$ cat config.mk
export PLATFORM = asap7
export DESIGN_NAME = alu_mc
export DESIGN_NICKNAME = d
export VERILOG_FILES = /design/src/rtl/alu_mc.sv
export SDC_FILE = /design/constraint.sdc
export NUM_CORES = 1
export LEC_CHECK = 0
export ABC_CLOCK_PERIOD_IN_PS = 1350
export BUFFER_PORTS_ARGS = -buffer_cell BUFx2_ASAP7_75t_R
export CAP_MARGIN = 20
export CORE_MARGIN = 0.5
export CORE_UTILIZATION = 56
export CORNER = WC
export DETAILED_ROUTE_END_ITERATION = 16
export GPL_TIMING_DRIVEN = 0
export PLACE_DENSITY_LB_ADDON = 0.12
export SLEW_MARGIN = 20
export SYNTH_ARGS = -nofsm -noshare
export SYNTH_HDL_FRONTEND = slang
export SYNTH_SLANG_ARGS = --single-unit
$ cat constraint.sdc
# times in ps, capacitances in fF
create_clock -name clk -period 1350 [get_ports clk]
set_input_delay 270 -clock clk [delete_from_list [all_inputs] [get_ports clk]]
set_output_delay 270 -clock clk [all_outputs]
set_load 0.5 [all_outputs]
$ cat src/rtl/alu_mc.sv
// alu_mc: multi-cycle ALU for the RV32 execute stage.
//
// Base RV32I arithmetic, logic, shift and compare ops complete in one cycle.
// The RV32M multiply/divide group is compiled in only when the macro
// ALU_MULDIV_EN is defined. It then iterates over XLEN cycles: a shift-add
// multiply, or a restoring divide on operand magnitudes with sign fix-up.
//
// Ports:
//   clk     rising-edge clock
//   rst_n   asynchronous active-low reset (aborts any operation in flight)
//   start   request, sampled only while busy=0
//   op      {m_sel, alt, funct3}
//   a, b    operands (latched at accept for M ops)
//   busy    iterative operation in progress
//   done    one-cycle pulse; result/zero/illegal valid
//   result  registered result, held until the next done
//   zero    registered (result == 0)
//   illegal registered; op encoding not supported
module alu_mc #(
  parameter int unsigned XLEN = 32,
  parameter int unsigned SHW  = $clog2(XLEN)
) (
  input  logic            clk,
  input  logic            rst_n,
  input  logic            start,
  input  logic [4:0]      op,
  input  logic [XLEN-1:0] a,
  input  logic [XLEN-1:0] b,
  output logic            busy,
  output logic            done,
  output logic [XLEN-1:0] result,
  output logic            zero,
  output logic            illegal
);

  logic            m_sel;
  logic            alt;
  logic [2:0]      f3;
  logic            accept;
  logic [SHW-1:0]  shamt;
  logic [XLEN-1:0] base_res;
  logic            base_ill;

  logic            fin_valid;
  logic [XLEN-1:0] fin_res;
  logic            fin_ill;

  assign m_sel  = op[4];
  assign alt    = op[3];
  assign f3     = op[2:0];
  assign accept = start & ~busy;
  assign shamt  = b[SHW-1:0];

  // Single-cycle base operations; unsupported alt encodings yield 0.
  always_comb begin
    base_res = '0;
    base_ill = 1'b0;
    if (alt && (f3 != 3'b000) && (f3 != 3'b101)) begin
      base_ill = 1'b1;
    end else begin
      case (f3)
        3'b000:  base_res = alt ? (a - b) : (a + b);
        3'b001:  base_res = a << shamt;
        3'b010:  base_res = {{(XLEN-1){1'b0}}, ($signed(a) < $signed(b))};
        3'b011:  base_res = {{(XLEN-1){1'b0}}, (a < b)};
        3'b100:  base_res = a ^ b;
        3'b101:  base_res = alt ? XLEN'($signed(a) >>> shamt) : (a >> shamt);
        3'b110:  base_res = a | b;
        default: base_res = a & b;
      endcase
    end
  end

`ifdef ALU_MULDIV_EN

  typedef enum logic [1:0] {IDLE, MUL, DIV} state_t;

  localparam logic [SHW:0] LAST = (SHW+1)'(XLEN-1);

  state_t            state;
  state_t            state_next;
  logic [SHW:0]      cnt;
  // acc holds {product_hi, multiplier} for MUL, {remainder, quotient} for DIV.
  logic [2*XLEN-1:0] acc;
  logic [XLEN-1:0]   opnd;
  logic              neg_q;
  logic              r_neg;
  logic              sel;
  logic              div0;

  logic              a_sgn;
  logic              b_sgn;
  logic              a_neg;
  logic              b_neg;
  logic [XLEN-1:0]   a_mag;
  logic [XLEN-1:0]   b_mag;

  logic [XLEN:0]     mul_sum;
  logic [2*XLEN-1:0] mul_step;
  logic [2*XLEN-1:0] mul_prod;
  logic [XLEN-1:0]   mul_out;
  logic [XLEN:0]     div_sh;
  logic [XLEN:0]     div_diff;
  logic              div_ge;
  logic [XLEN-1:0]   div_hi;
  logic [XLEN-1:0]   div_lo;
  logic [XLEN-1:0]   div_q;
  logic [XLEN-1:0]   div_r;
  logic [XLEN-1:0]   div_out;

  assign busy = (state != IDLE);

  // Operand signedness per M encoding, then magnitudes for the unsigned core.
  always_comb begin
    if (f3[2]) begin
      a_sgn = ~f3[0];
      b_sgn = ~f3[0];
    end else begin
      a_sgn = (f3[1:0] == 2'b01) || (f3[1:0] == 2'b10);
      b_sgn = (f3[1:0] == 2'b01);
    end
    a_neg = a_sgn & a[XLEN-1];
    b_neg = b_sgn & b[XLEN-1];
    a_mag = a_neg ? (-a) : a;
    b_mag = b_neg ? (-b) : b;
  end

  // One iteration of each datapath, plus the final sign/select stage that is
  // folded into the last iteration so done lands in cycle XLEN+1.
  always_comb begin
    mul_sum  = {1'b0, acc[2*XLEN-1:XLEN]} + (acc[0] ? {1'b0, opnd} : '0);
    mul_step = {mul_sum, acc[XLEN-1:1]};
    mul_prod = neg_q ? (-mul_step) : mul_step;
    mul_out  = sel ? mul_prod[2*XLEN-1:XLEN] : mul_prod[XLEN-1:0];

    div_sh   = {acc[2*XLEN-1:XLEN], acc[XLEN-1]};
    div_diff = div_sh - {1'b0, opnd};
    div_ge   = ~div_diff[XLEN];
    div_hi   = div_ge ? div_diff[XLEN-1:0] : div_sh[XLEN-1:0];
    div_lo   = {acc[XLEN-2:0], div_ge};
    // Divide by zero leaves the dividend magnitude as remainder, so only the
    // quotient needs overriding; signed overflow falls out of the negation.
    div_q    = div0 ? '1 : (neg_q ? (-div_lo) : div_lo);
    div_r    = r_neg ? (-div_hi) : div_hi;
    div_out  = sel ? div_r : div_q;
  end

  always_comb begin
    state_next = state;
    fin_valid  = 1'b0;
    fin_res    = m_sel ? '0 : base_res;
    fin_ill    = base_ill | m_sel;
    case (state)
      IDLE: begin
        if (accept) begin
          if (m_sel && !alt) begin
            state_next = f3[2] ? DIV : MUL;
          end else begin
            fin_valid = 1'b1;
          end
        end
      end
      MUL: begin
        if (cnt == LAST) begin
          state_next = IDLE;
          fin_valid  = 1'b1;
          fin_res    = mul_out;
          fin_ill    = 1'b0;
        end
      end
      DIV: begin
        if (cnt == LAST) begin
          state_next = IDLE;
          fin_valid  = 1'b1;
          fin_res    = div_out;
          fin_ill    = 1'b0;
        end
      end
      default: state_next = IDLE;
    endcase
  end

  always_ff @(posedge clk or negedge rst_n) begin
    if (!rst_n) begin
      state <= IDLE;
    end else begin
      state <= state_next;
    end
  end

  always_ff @(posedge clk or negedge rst_n) begin
    if (!rst_n) begin
      cnt   <= '0;
      acc   <= '0;
      opnd  <= '0;
      neg_q <= 1'b0;
      r_neg <= 1'b0;
      sel   <= 1'b0;
      div0  <= 1'b0;
    end else if (state == IDLE) begin
      if (accept && m_sel && !alt) begin
        cnt   <= '0;
        acc   <= {{XLEN{1'b0}}, (f3[2] ? a_mag : b_mag)};
        opnd  <= f3[2] ? b_mag : a_mag;
        neg_q <= a_neg ^ b_neg;
        r_neg <= a_neg;
        sel   <= f3[2] ? f3[1] : (f3[1:0] != 2'b00);
        div0  <= (b == '0);
      end
    end else begin
      cnt <= cnt + 1'b1;
      acc <= (state == MUL) ? mul_step : {div_hi, div_lo};
    end
  end

`else

  assign busy = 1'b0;

  always_comb begin
    fin_valid = accept;
    fin_res   = m_sel ? '0 : base_res;
    fin_ill   = base_ill | m_sel;
  end

`endif

  always_ff @(posedge clk or negedge rst_n) begin
    if (!rst_n) begin
      done    <= 1'b0;
      result  <= '0;
      zero    <= 1'b1;
      illegal <= 1'b0;
    end else begin
      done <= fin_valid;
      if (fin_valid) begin
        result  <= fin_res;
        zero    <= (fin_res == '0);
        illegal <= fin_ill;
      end
    end
  end

endmodule

==> results of run 1 <==
[how the worst max path moves through the flow]
stage                      end  slack, ps  cells past startpoint
after floorplan           zero        205                     23
after global placement    zero         70                     23
after detailed placement  zero         65                     23
after CTS                 zero        149                     23
after global routing      zero        121                     23
final                     zero        121                     23
[state kept, by name (all words and copies together), names as in the netlist]
name     count
illegal      1
done         1
zero         1
result      32
[cells in the mapped netlist (19+ instances only)]
| library cell | count | area, um^2 |
|---|---|---|
| AO21x1 | 193 | 16.9 |
| OA21x2 | 149 | 15.2 |
| INVx1 | 141 | 6.17 |
| NAND2x1 | 130 | 11.4 |
| AND2x2 | 120 | 10.5 |
| OA211x2 | 118 | 13.8 |
| BUFx2 | 107 | 7.80 |
| OR3x1 | 78 | 6.82 |
| NOR2x1 | 62 | 5.42 |
| AND3x1 | 60 | 5.25 |
| AO221x1 | 50 | 7.29 |
| OR2x2 | 47 | 4.11 |
| MAJx2 | 46 | 6.04 |
| XNOR2x2 | 40 | 6.42 |
| AO22x1 | 38 | 4.99 |
| DFFASRHQNx1 | 35 | 13.3 |
| OAI21x1 | 35 | 4.08 |
| AOI21x1 | 33 | 3.85 |
| BUFx3 | 24 | 2.10 |
| XOR2x2 | 24 | 3.85 |
| AOI211x1 | 19 | 3.32 |
[kinds of logic (layout without fill, tap and decap cells)]
kind of cell               count (synthesis)  in the layout  synth area share, %
AOI/OAI and AO/OA                        724            724                 45.6
xor gates and xnor gates                  67             67                 5.83
adders and majority gates                 48             48                 3.48
buffers and inverters                    297            376                 10.7
DFF                                       35             35                 7.17
other                                      2             36               0.0473
and+or+nand+nor                          555            555                 27.2
[per-stage QoR]
| stage | worst slack, ps | area, um^2 | power (mW) | util (%) |
|---|---|---|---|---|
| 2_1_floorplan | 205 | 187 | 0.138 | - |
| 6_report | 121 | 196 | 0.184 | 60.0 |
| 3_3_place_gp | 69.7 | 196 | 0.164 | 59.8 |
| 3_5_place_dp | 64.9 | 196 | 0.164 | 59.8 |
| 5_1_grt | 121 | 196 | 0.188 | 60.0 |
| 4_1_cts | 149 | 196 | 0.180 | 60.0 |
[cell type report]
type	count	area share (%)
multi-input cells	1394	77.3
flip-flops and latches	35	6.75
plain buffers	153	6.89
tie cells	36	0.801
well taps	134	1.99
clock buffers	8	0.438
repair buffers	71	2.63
inverters	144	3.23
[metal layers]
metal  share of wire [%]  track usage, %  up-vias
M1                     -               -     6515
M2                    29            46.3     9953
M3                    48            44.7     2300
M4                    17            7.14      399
M5                   5.2            6.35       26
M6                  0.46               0        0
M7                     0               0        -
[power groups by stage]
stage | sequential, mW | combinational, mW | clock [mW]
finish | 0.0216 | 0.146 | 0.0160
global route | 0.0217 | 0.149 | 0.0168
CTS | 0.0216 | 0.143 | 0.0161
detailed placement | 0.0221 | 0.142 | 0
global placement | 0.0221 | 0.142 | 0
floorplan | 0.0220 | 0.116 | 0
==> metrics, run 1 <==
final hold vios=0; grt ovf=0; # DRC=0; Clk pwr share=8.7%; die height=19.2 um; Synth Register Bits=35; n_diodes=0; gr usage total=21.5%; RSZ-0062 raised after global routing=no; via count=19,193; outcome=completed; endpoint class of the critical path=flip-flop; Syn-to-layout area delta=6.18%; clock root cell=BUFx4; sequential standard cell area=13.3 um^2; layout cell share with drive strength beyond 1=46.1%; hpwl dp=5580 um; Synth Cell Area=185 um^2; Synthesis Warnings=1; vias in the first global route=16,096; Sequential Power Share=11.7%; Final Setup Violations=0; period utilization=91.0%; setup bufs post-CTS=0; IO Port Bufs=71; syn avg cell area=0.107 um^2; CP Buf/Inv Count=2; most frequent cells in the layout=193 x AO21x1, 180 x BUFx2, 149 x OA21x2; placed cell count=1,967; R2R setup slack=1168 ps; Slew @ Worst Pin=220 ps; slowest CP cell=AO221x1; area of the core region=327 um^2; Top Ports=108; pins over their slew limit=0; P_sw=0.0851 mW; WL M3=3220 um; vias per cell=9.72; PostCTS Resize Cnt=0; wire length on M2=1980 um; Worst Hold End=result[0]; Static Leakage=2040 nW; Clock transition at path regs=31 ps; H-tree depth=2; critical path class=input pin to flip-flop; Die Wd=19.2 um; Worst-Skew Late Latency=78 ps; first-pass GRT wire length=9580 um; Main synth FF type=DFFASRHQNx1; PwrDens=937 nW/um^2; final hold slack=81.3 ps; Max VDD drop=0.293 mV; worst hold start=result[0]; GPL Wtd Cong=0.723; die area=368 um^2; Longest Clk Path Bufs=2; Worst Hold Depth=1; M4 WL=1180 um; CP startpoint kind=input pin; Max-slew headroom=31.2%; filler instances=1,984; commonest non-fill, non-tap cell in the layout=AO21x1; max incr delay on CP=74 ps; Initial Utilization=56.5%; First-pass DRT Iterations=5; Yosys cell types=52; Int Pwr=0.0968 mW; Synth async-reset ratio=100%; detailed-route wire length per cell=3.43 um; delay-heaviest family, CP=compound AO/OA/AOI/OAI gates; Worst Hold Class=flip-flop to flip-flop; FMAX=814 MHz; Clock Skew=0 ps; CP arrival=1278 ps; footprint of the multi-input gates=152 um^2; Antenna Nets Post-Route=0; RR Endpoint=zero; Req. time, crit path=1399 ps; Max Cap Viol=0; worst-path maximum fanout=7; CTS Hold Bufs=0; total CTS buffers=5; post-route minimum period=1229 ps; sequential area share after synthesis=7.17%; largest net degree at the start of global routing=36; switching share of power=46.3%; Fin Setup TNS=0 ps; CTS tree=built; non-filler cells, final=1,975; drt first-iter violations=627; clk sinks=35; combinational share of power=79.5%; routed wire length=6770 um; r2r startpoint=zero; Nets=1,914; # rows=67; synthesized instance count=1,728; Worst R2R Path Depth=2; CP Cell Sequence=BUFx2 -> INVx1 -> AO21x1 -> AOI22x1 -> AO211x2 -> AO221x1 -> AO21x1 -> AO221x1 -> AO21x1 -> AOI21x1 -> OA21x2 -> MAJx2 -> MAJx2 -> FAx1 -> AO33x2 -> OR3x1 -> OA21x2 -> NAND2x1 -> AOI21x1 -> OA21x2 -> AND5x1 -> AND5x1 -> AO21x2; crit path from=a[0]
No activity file was read; power rests on OpenSTA's default activity.
==> run 2, diff against run 1 <==
--- a/config.mk
+++ b/config.mk
@@ -9,7 +9,7 @@
 export BUFFER_PORTS_ARGS = -buffer_cell BUFx2_ASAP7_75t_R
 export CAP_MARGIN = 20
 export CORE_MARGIN = 0.5
-export CORE_UTILIZATION = 56
+export CORE_UTILIZATION = 50
 export CORNER = WC
 export DETAILED_ROUTE_END_ITERATION = 16
 export GPL_TIMING_DRIVEN = 0
==> run 2 against run 1 <==
Wire length up 3.8%. Clock power rose by 3%. First-iteration DRC count shrank 16%. Critical path type unchanged. Largest cell class unchanged. Largest power group unchanged.
==> metrics, run 2 (synthesis results as in run 1) <==
Antenna Nets Post-Route=0; Die Wd=20.2 um; Syn-to-layout area delta=6.52%; setup bufs post-CTS=0; Int Pwr=0.0971 mW; max reg flops=32; H-tree depth=2; routed wire length=7030 um; grt ovf=0; Longest Clk Path Bufs=2; Max-slew headroom=49.4%; Static Leakage=2050 nW; via count=19,252; endpoint class of the critical path=flip-flop; Slew @ Worst Pin=162 ps; Nets=1,916; post-route minimum period=1216 ps; Initial Utilization=50.4%; Worst-Skew Late Latency=79 ps; max incr delay on CP=73 ps; Worst Hold Class=flip-flop to flip-flop; Worst Hold Depth=1; outcome=completed; Clock transition at path regs=31 ps; Sequential Power Share=11.7%; vias in the first global route=15,783; CP arrival=1267 ps; # rows=71; worst hold start=result[0]; Clk pwr share=8.9%; pins over their slew limit=0; CTS tree=built; Fin Setup TNS=0 ps; Top Ports=108; First-pass DRT Iterations=4; Worst Hold End=result[0]; critical path class=input pin to flip-flop; register with the most flip-flops=result; P_sw=0.0859 mW; final hold vios=0; FMAX=822 MHz; CP Cell Sequence=BUFx2 -> INVx1 -> AO21x1 -> AOI22x1 -> AO211x2 -> AO221x1 -> AO21x1 -> AO221x1 -> AO21x1 -> AOI21x1 -> OA21x2 -> MAJx2 -> MAJx2 -> FAx1 -> AO33x2 -> OR3x1 -> OA21x2 -> NAND2x1 -> AOI21x1 -> OA21x2 -> AND5x1 -> AND5x1 -> AO21x2; Req. time, crit path=1400 ps; n_diodes=0; r2r startpoint=zero; R2R setup slack=1175 ps; CTS Hold Bufs=0; PostCTS Resize Cnt=0; period utilization=90.1%; largest net degree at the start of global routing=36; clk sinks=35; Worst R2R Path Depth=2; slowest CP cell=AO221x1; switching share of power=46.4%; Final Setup Violations=0; delay-heaviest family, CP=compound AO/OA/AOI/OAI gates; first-pass GRT wire length=9790 um; IO Port Bufs=71; drt first-iter violations=526; detailed-route wire length per cell=3.54 um; Max Cap Viol=0; die height=20.2 um; CP Buf/Inv Count=2; layout cell share with drive strength beyond 1=46.2%; # DRC=0; combinational share of power=79.4%; clock root cell=BUFx4; PwrDens=939 nW/um^2; total CTS buffers=5; commonest non-fill, non-tap cell in the layout=AO21x1; placed cell count=1,975; RR Endpoint=zero; worst-path maximum fanout=7; CP startpoint kind=input pin; final hold slack=82.8 ps; Clock Skew=0 ps; GPL Wtd Cong=0.721; area of the core region=367 um^2; gr usage total=19.8%; die area=410 um^2; vias per cell=9.70; non-filler cells, final=1,985; hpwl dp=5770 um; Max VDD drop=0.463 mV; RSZ-0062 raised after global routing=no; most frequent cells in the layout=193 x AO21x1, 180 x BUFx2, 149 x OA21x2
[run 2: cell count changes in the layout (fill, tap and decap cells not counted), sizes merged]
cell	before	now
BUF	232	234
[run 2: worst max path at each step]
stage | startpoint | endpoint | slack (ps) | cells after the start
floorplan | a[0] | zero | 205 | 23
global placement | b[3] | zero | 71 | 23
detailed placement | a[0] | zero | 70 | 23
CTS | a[0] | zero | 155 | 23
global route | a[0] | zero | 129 | 23
finish | a[0] | zero | 134 | 23
[run 2: metrics by stage]
stage / util, % / area, um^2 / total power [mW] / setup slack (ps)
2_1_floorplan: - / 187 / 0.138 / 205
3_3_place_gp: 53.3 / 196 / 0.165 / 71.3
3_5_place_dp: 53.3 / 196 / 0.165 / 69.8
4_1_cts: 53.5 / 197 / 0.181 / 155
5_1_grt: 53.6 / 197 / 0.189 / 129
6_report: 53.6 / 197 / 0.185 / 134
[run 2: routing by layer]
layer / global-route usage (%) / vias to the layer above / share of wire, % / routed length [um]
M1: - / 6522 / - / -
M2: 43.4 / 10278 / 31 / 2150
M3: 41.5 / 2132 / 48 / 3410
M4: 6.60 / 308 / 17 / 1190
M5: 4.24 / 10 / 3.8 / 264
M6: 0 / 2 / 0.14 / 10
M7: 0.235 / - / 0.13 / 9
[run 2: worst reg2reg max path, stage by stage, from the launching register on]
cell,delay (ps)
DFFASRHQNx1,101
NOR2x1,22
AO21x2,27
[run 2: area by class of cell]
class / count / area (um^2)
inverter: 144 / 6.34
buffer: 153 / 13.5
fill: 2195 / 170
multi-input combinational: 1394 / 152
sequential: 35 / 13.3
tie: 36 / 1.57
clock buffer: 8 / 0.860
timing repair buffer: 73 / 5.58
tap: 142 / 4.14
[run 2: power by group through the flow]
stage / Sequential, mW / Combinational (mW) / Clock (mW)
after floorplan: 0.0220 / 0.116 / 0
after global placement: 0.0221 / 0.143 / 0
after detailed placement: 0.0221 / 0.143 / 0
after CTS: 0.0216 / 0.143 / 0.0166
after global routing: 0.0217 / 0.150 / 0.0172
final: 0.0216 / 0.147 / 0.0165
==> run 3, diff against run 2 <==
--- a/config.mk
+++ b/config.mk
@@ -6,12 +6,13 @@
 export NUM_CORES = 1
 export LEC_CHECK = 0
 export ABC_CLOCK_PERIOD_IN_PS = 1350
-export BUFFER_PORTS_ARGS = -buffer_cell BUFx2_ASAP7_75t_R
 export CAP_MARGIN = 20
+export CORE_ASPECT_RATIO = 0.6
 export CORE_MARGIN = 0.5
 export CORE_UTILIZATION = 50
 export CORNER = WC
 export DETAILED_ROUTE_END_ITERATION = 16
+export DONT_BUFFER_PORTS = 1
 export GPL_TIMING_DRIVEN = 0
 export PLACE_DENSITY_LB_ADDON = 0.12
 export SLEW_MARGIN = 20
==> run 3 against run 2 <==
Maximum frequency decreased by 3.3%. Utilization decreased by 1.8 points. Clock-buffer cell count decreased by 2. Wire length increased by 6.9%. Register-to-register slack got worse by 2 ps. Final area decreased by 3.3%. Cell count decreased by 5.4%. Die area increased by 0.31%. Setup slack got worse by 41 ps. First-iteration DRC count increased by 16%. Largest cell class unchanged. Highest routed layer is now M6.
==> metrics, run 3 (synthesis results as in run 1) <==
RSZ-0062 raised after global routing=no; endpoint class of the critical path=flip-flop; FMAX=795 MHz; hpwl dp=6230 um; CTS Hold Bufs=0; combinational share of power=78.0%; GPL Wtd Cong=0.798; commonest non-fill, non-tap cell in the layout=AO21x1; H-tree depth=2; die height=15.9 um; via count=19,387; switching share of power=46.6%; delay-heaviest family, CP=compound AO/OA/AOI/OAI gates; grt ovf=0; CP Buf/Inv Count=2; worst-path maximum fanout=7; Clk pwr share=10.2%; DR top layer=M6; total power=0.183 mW; Req. time, crit path=1389 ps; M4 WL=1910 um; critical path class=input pin to flip-flop; most frequent cells in the layout=193 x AO21x1, 149 x OA21x2, 141 x INVx1; vias per cell=10.3; PwrDens=962 nW/um^2; Top Ports=108; wire length on M2=2500 um; drt first-iter violations=608; max incr delay on CP=73 ps; Worst-Skew Late Latency=67 ps; Clock Skew=0 ps; Static Leakage=1970 nW; max reg flops=32; CP arrival=1296 ps; CTS tree=built; Longest Clk Path Bufs=2; setup bufs post-CTS=0; register with the most flip-flops=result; placed cell count=1,872; clock root cell=BUFx8; Worst Hold Class=flip-flop to flip-flop; slowest CP cell=AO221x1; Syn-to-layout area delta=3.05%; detailed-route wire length per cell=4.00 um; total CTS buffers=5; final core utilization=51.8%; Sequential Power Share=11.8%; layout cell share with drive strength beyond 1=43.9%; post-route minimum period=1258 ps; Slew @ Worst Pin=167 ps; Nets=1,843; P_sw=0.0855 mW; Antenna Nets Post-Route=0; CP startpoint kind=input pin; WL M3=2820 um; outcome=completed; Fin Setup TNS=0 ps; clk sinks=35; PostCTS Resize Cnt=0; IO Port Bufs=0; vias in the first global route=16,091; CP Cell Sequence=BUFx2 -> INVx1 -> AO21x1 -> AOI22x1 -> AO211x2 -> AO221x1 -> AO21x1 -> AO221x1 -> AO21x1 -> AOI21x1 -> OA21x2 -> MAJx2 -> MAJx2 -> FAx1 -> AO33x2 -> OR3x1 -> OA21x2 -> NAND2x1 -> AOI21x1 -> OA21x2 -> AND5x1 -> AND5x1 -> AO21x2; # rows=55; Initial Utilization=50.3%; routed wire length=7520 um; n_diodes=0; Int Pwr=0.0959 mW; die area=411 um^2; gr usage total=21.2%; First-pass DRT Iterations=4; Clock transition at path regs=21 ps; # DRC=0; area of the core region=368 um^2; Max Cap Viol=0; first-pass GRT wire length=10,400 um; non-filler cells, final=1,878; largest net degree at the start of global routing=36; period utilization=93.2%; Die Wd=25.8 um; Max-slew headroom=47.9%; final hold vios=0; Final Setup Violations=0; pins over their slew limit=0; Max VDD drop=0.465 mV
[run 3: worst paths after layout]
kind / slack (ps) / depth (start not counted) / from / end
max in group asynchronous: 1152 / 0 / rst_n / zero
min in group asynchronous: 166 / 0 / rst_n / zero
worst max-delay path: 92 / 23 / a[0] / zero
worst max register to register: 1173 / 2 / result[10] / result[10]
worst min register to register: 83 / 1 / result[0] / result[0]
worst min-delay path: 83 / 1 / result[0] / result[0]
[run 3: final cells by class]
class / count / area [um^2]
buffer: 153 / 13.5
multi-input combinational: 1394 / 152
inverter: 144 / 6.34
fill: 2142 / 177
tie: 36 / 1.57
sequential: 35 / 13.3
tap: 110 / 3.21
clock buffer: 6 / 0.948
[run 3: per-layer routing]
layer	GRT usage, %	up-vias
M5	1.46	95
M4	16.5	332
M7	0.0141	-
M1	-	6374
M3	34.1	2560
M2	51.6	10026
M6	1.41	0
[run 3: stage by stage]
stage,hold slack [ps],worst slack (ps),instance area [um^2]
floorplan,79.0,205,187
finish,83.0,92.3,191
global route,85.1,86.7,191
CTS,83.2,120,191
global placement,82.6,59.3,190
detailed placement,82.2,47.8,190
[run 3: worst register-to-register path: stages, from the launching register on]
cell,delay [ps]
DFFASRHQNx1,87
INVx1,26
OA21x2,37
[run 3: power groups by stage]
stage | Combinational (mW) | Sequential [mW] | Clock (mW)
finish | 0.143 | 0.0217 | 0.0186
detailed placement | 0.138 | 0.0221 | 0
floorplan | 0.116 | 0.0220 | 0
CTS | 0.138 | 0.0217 | 0.0186
global placement | 0.138 | 0.0221 | 0
global route | 0.145 | 0.0218 | 0.0195
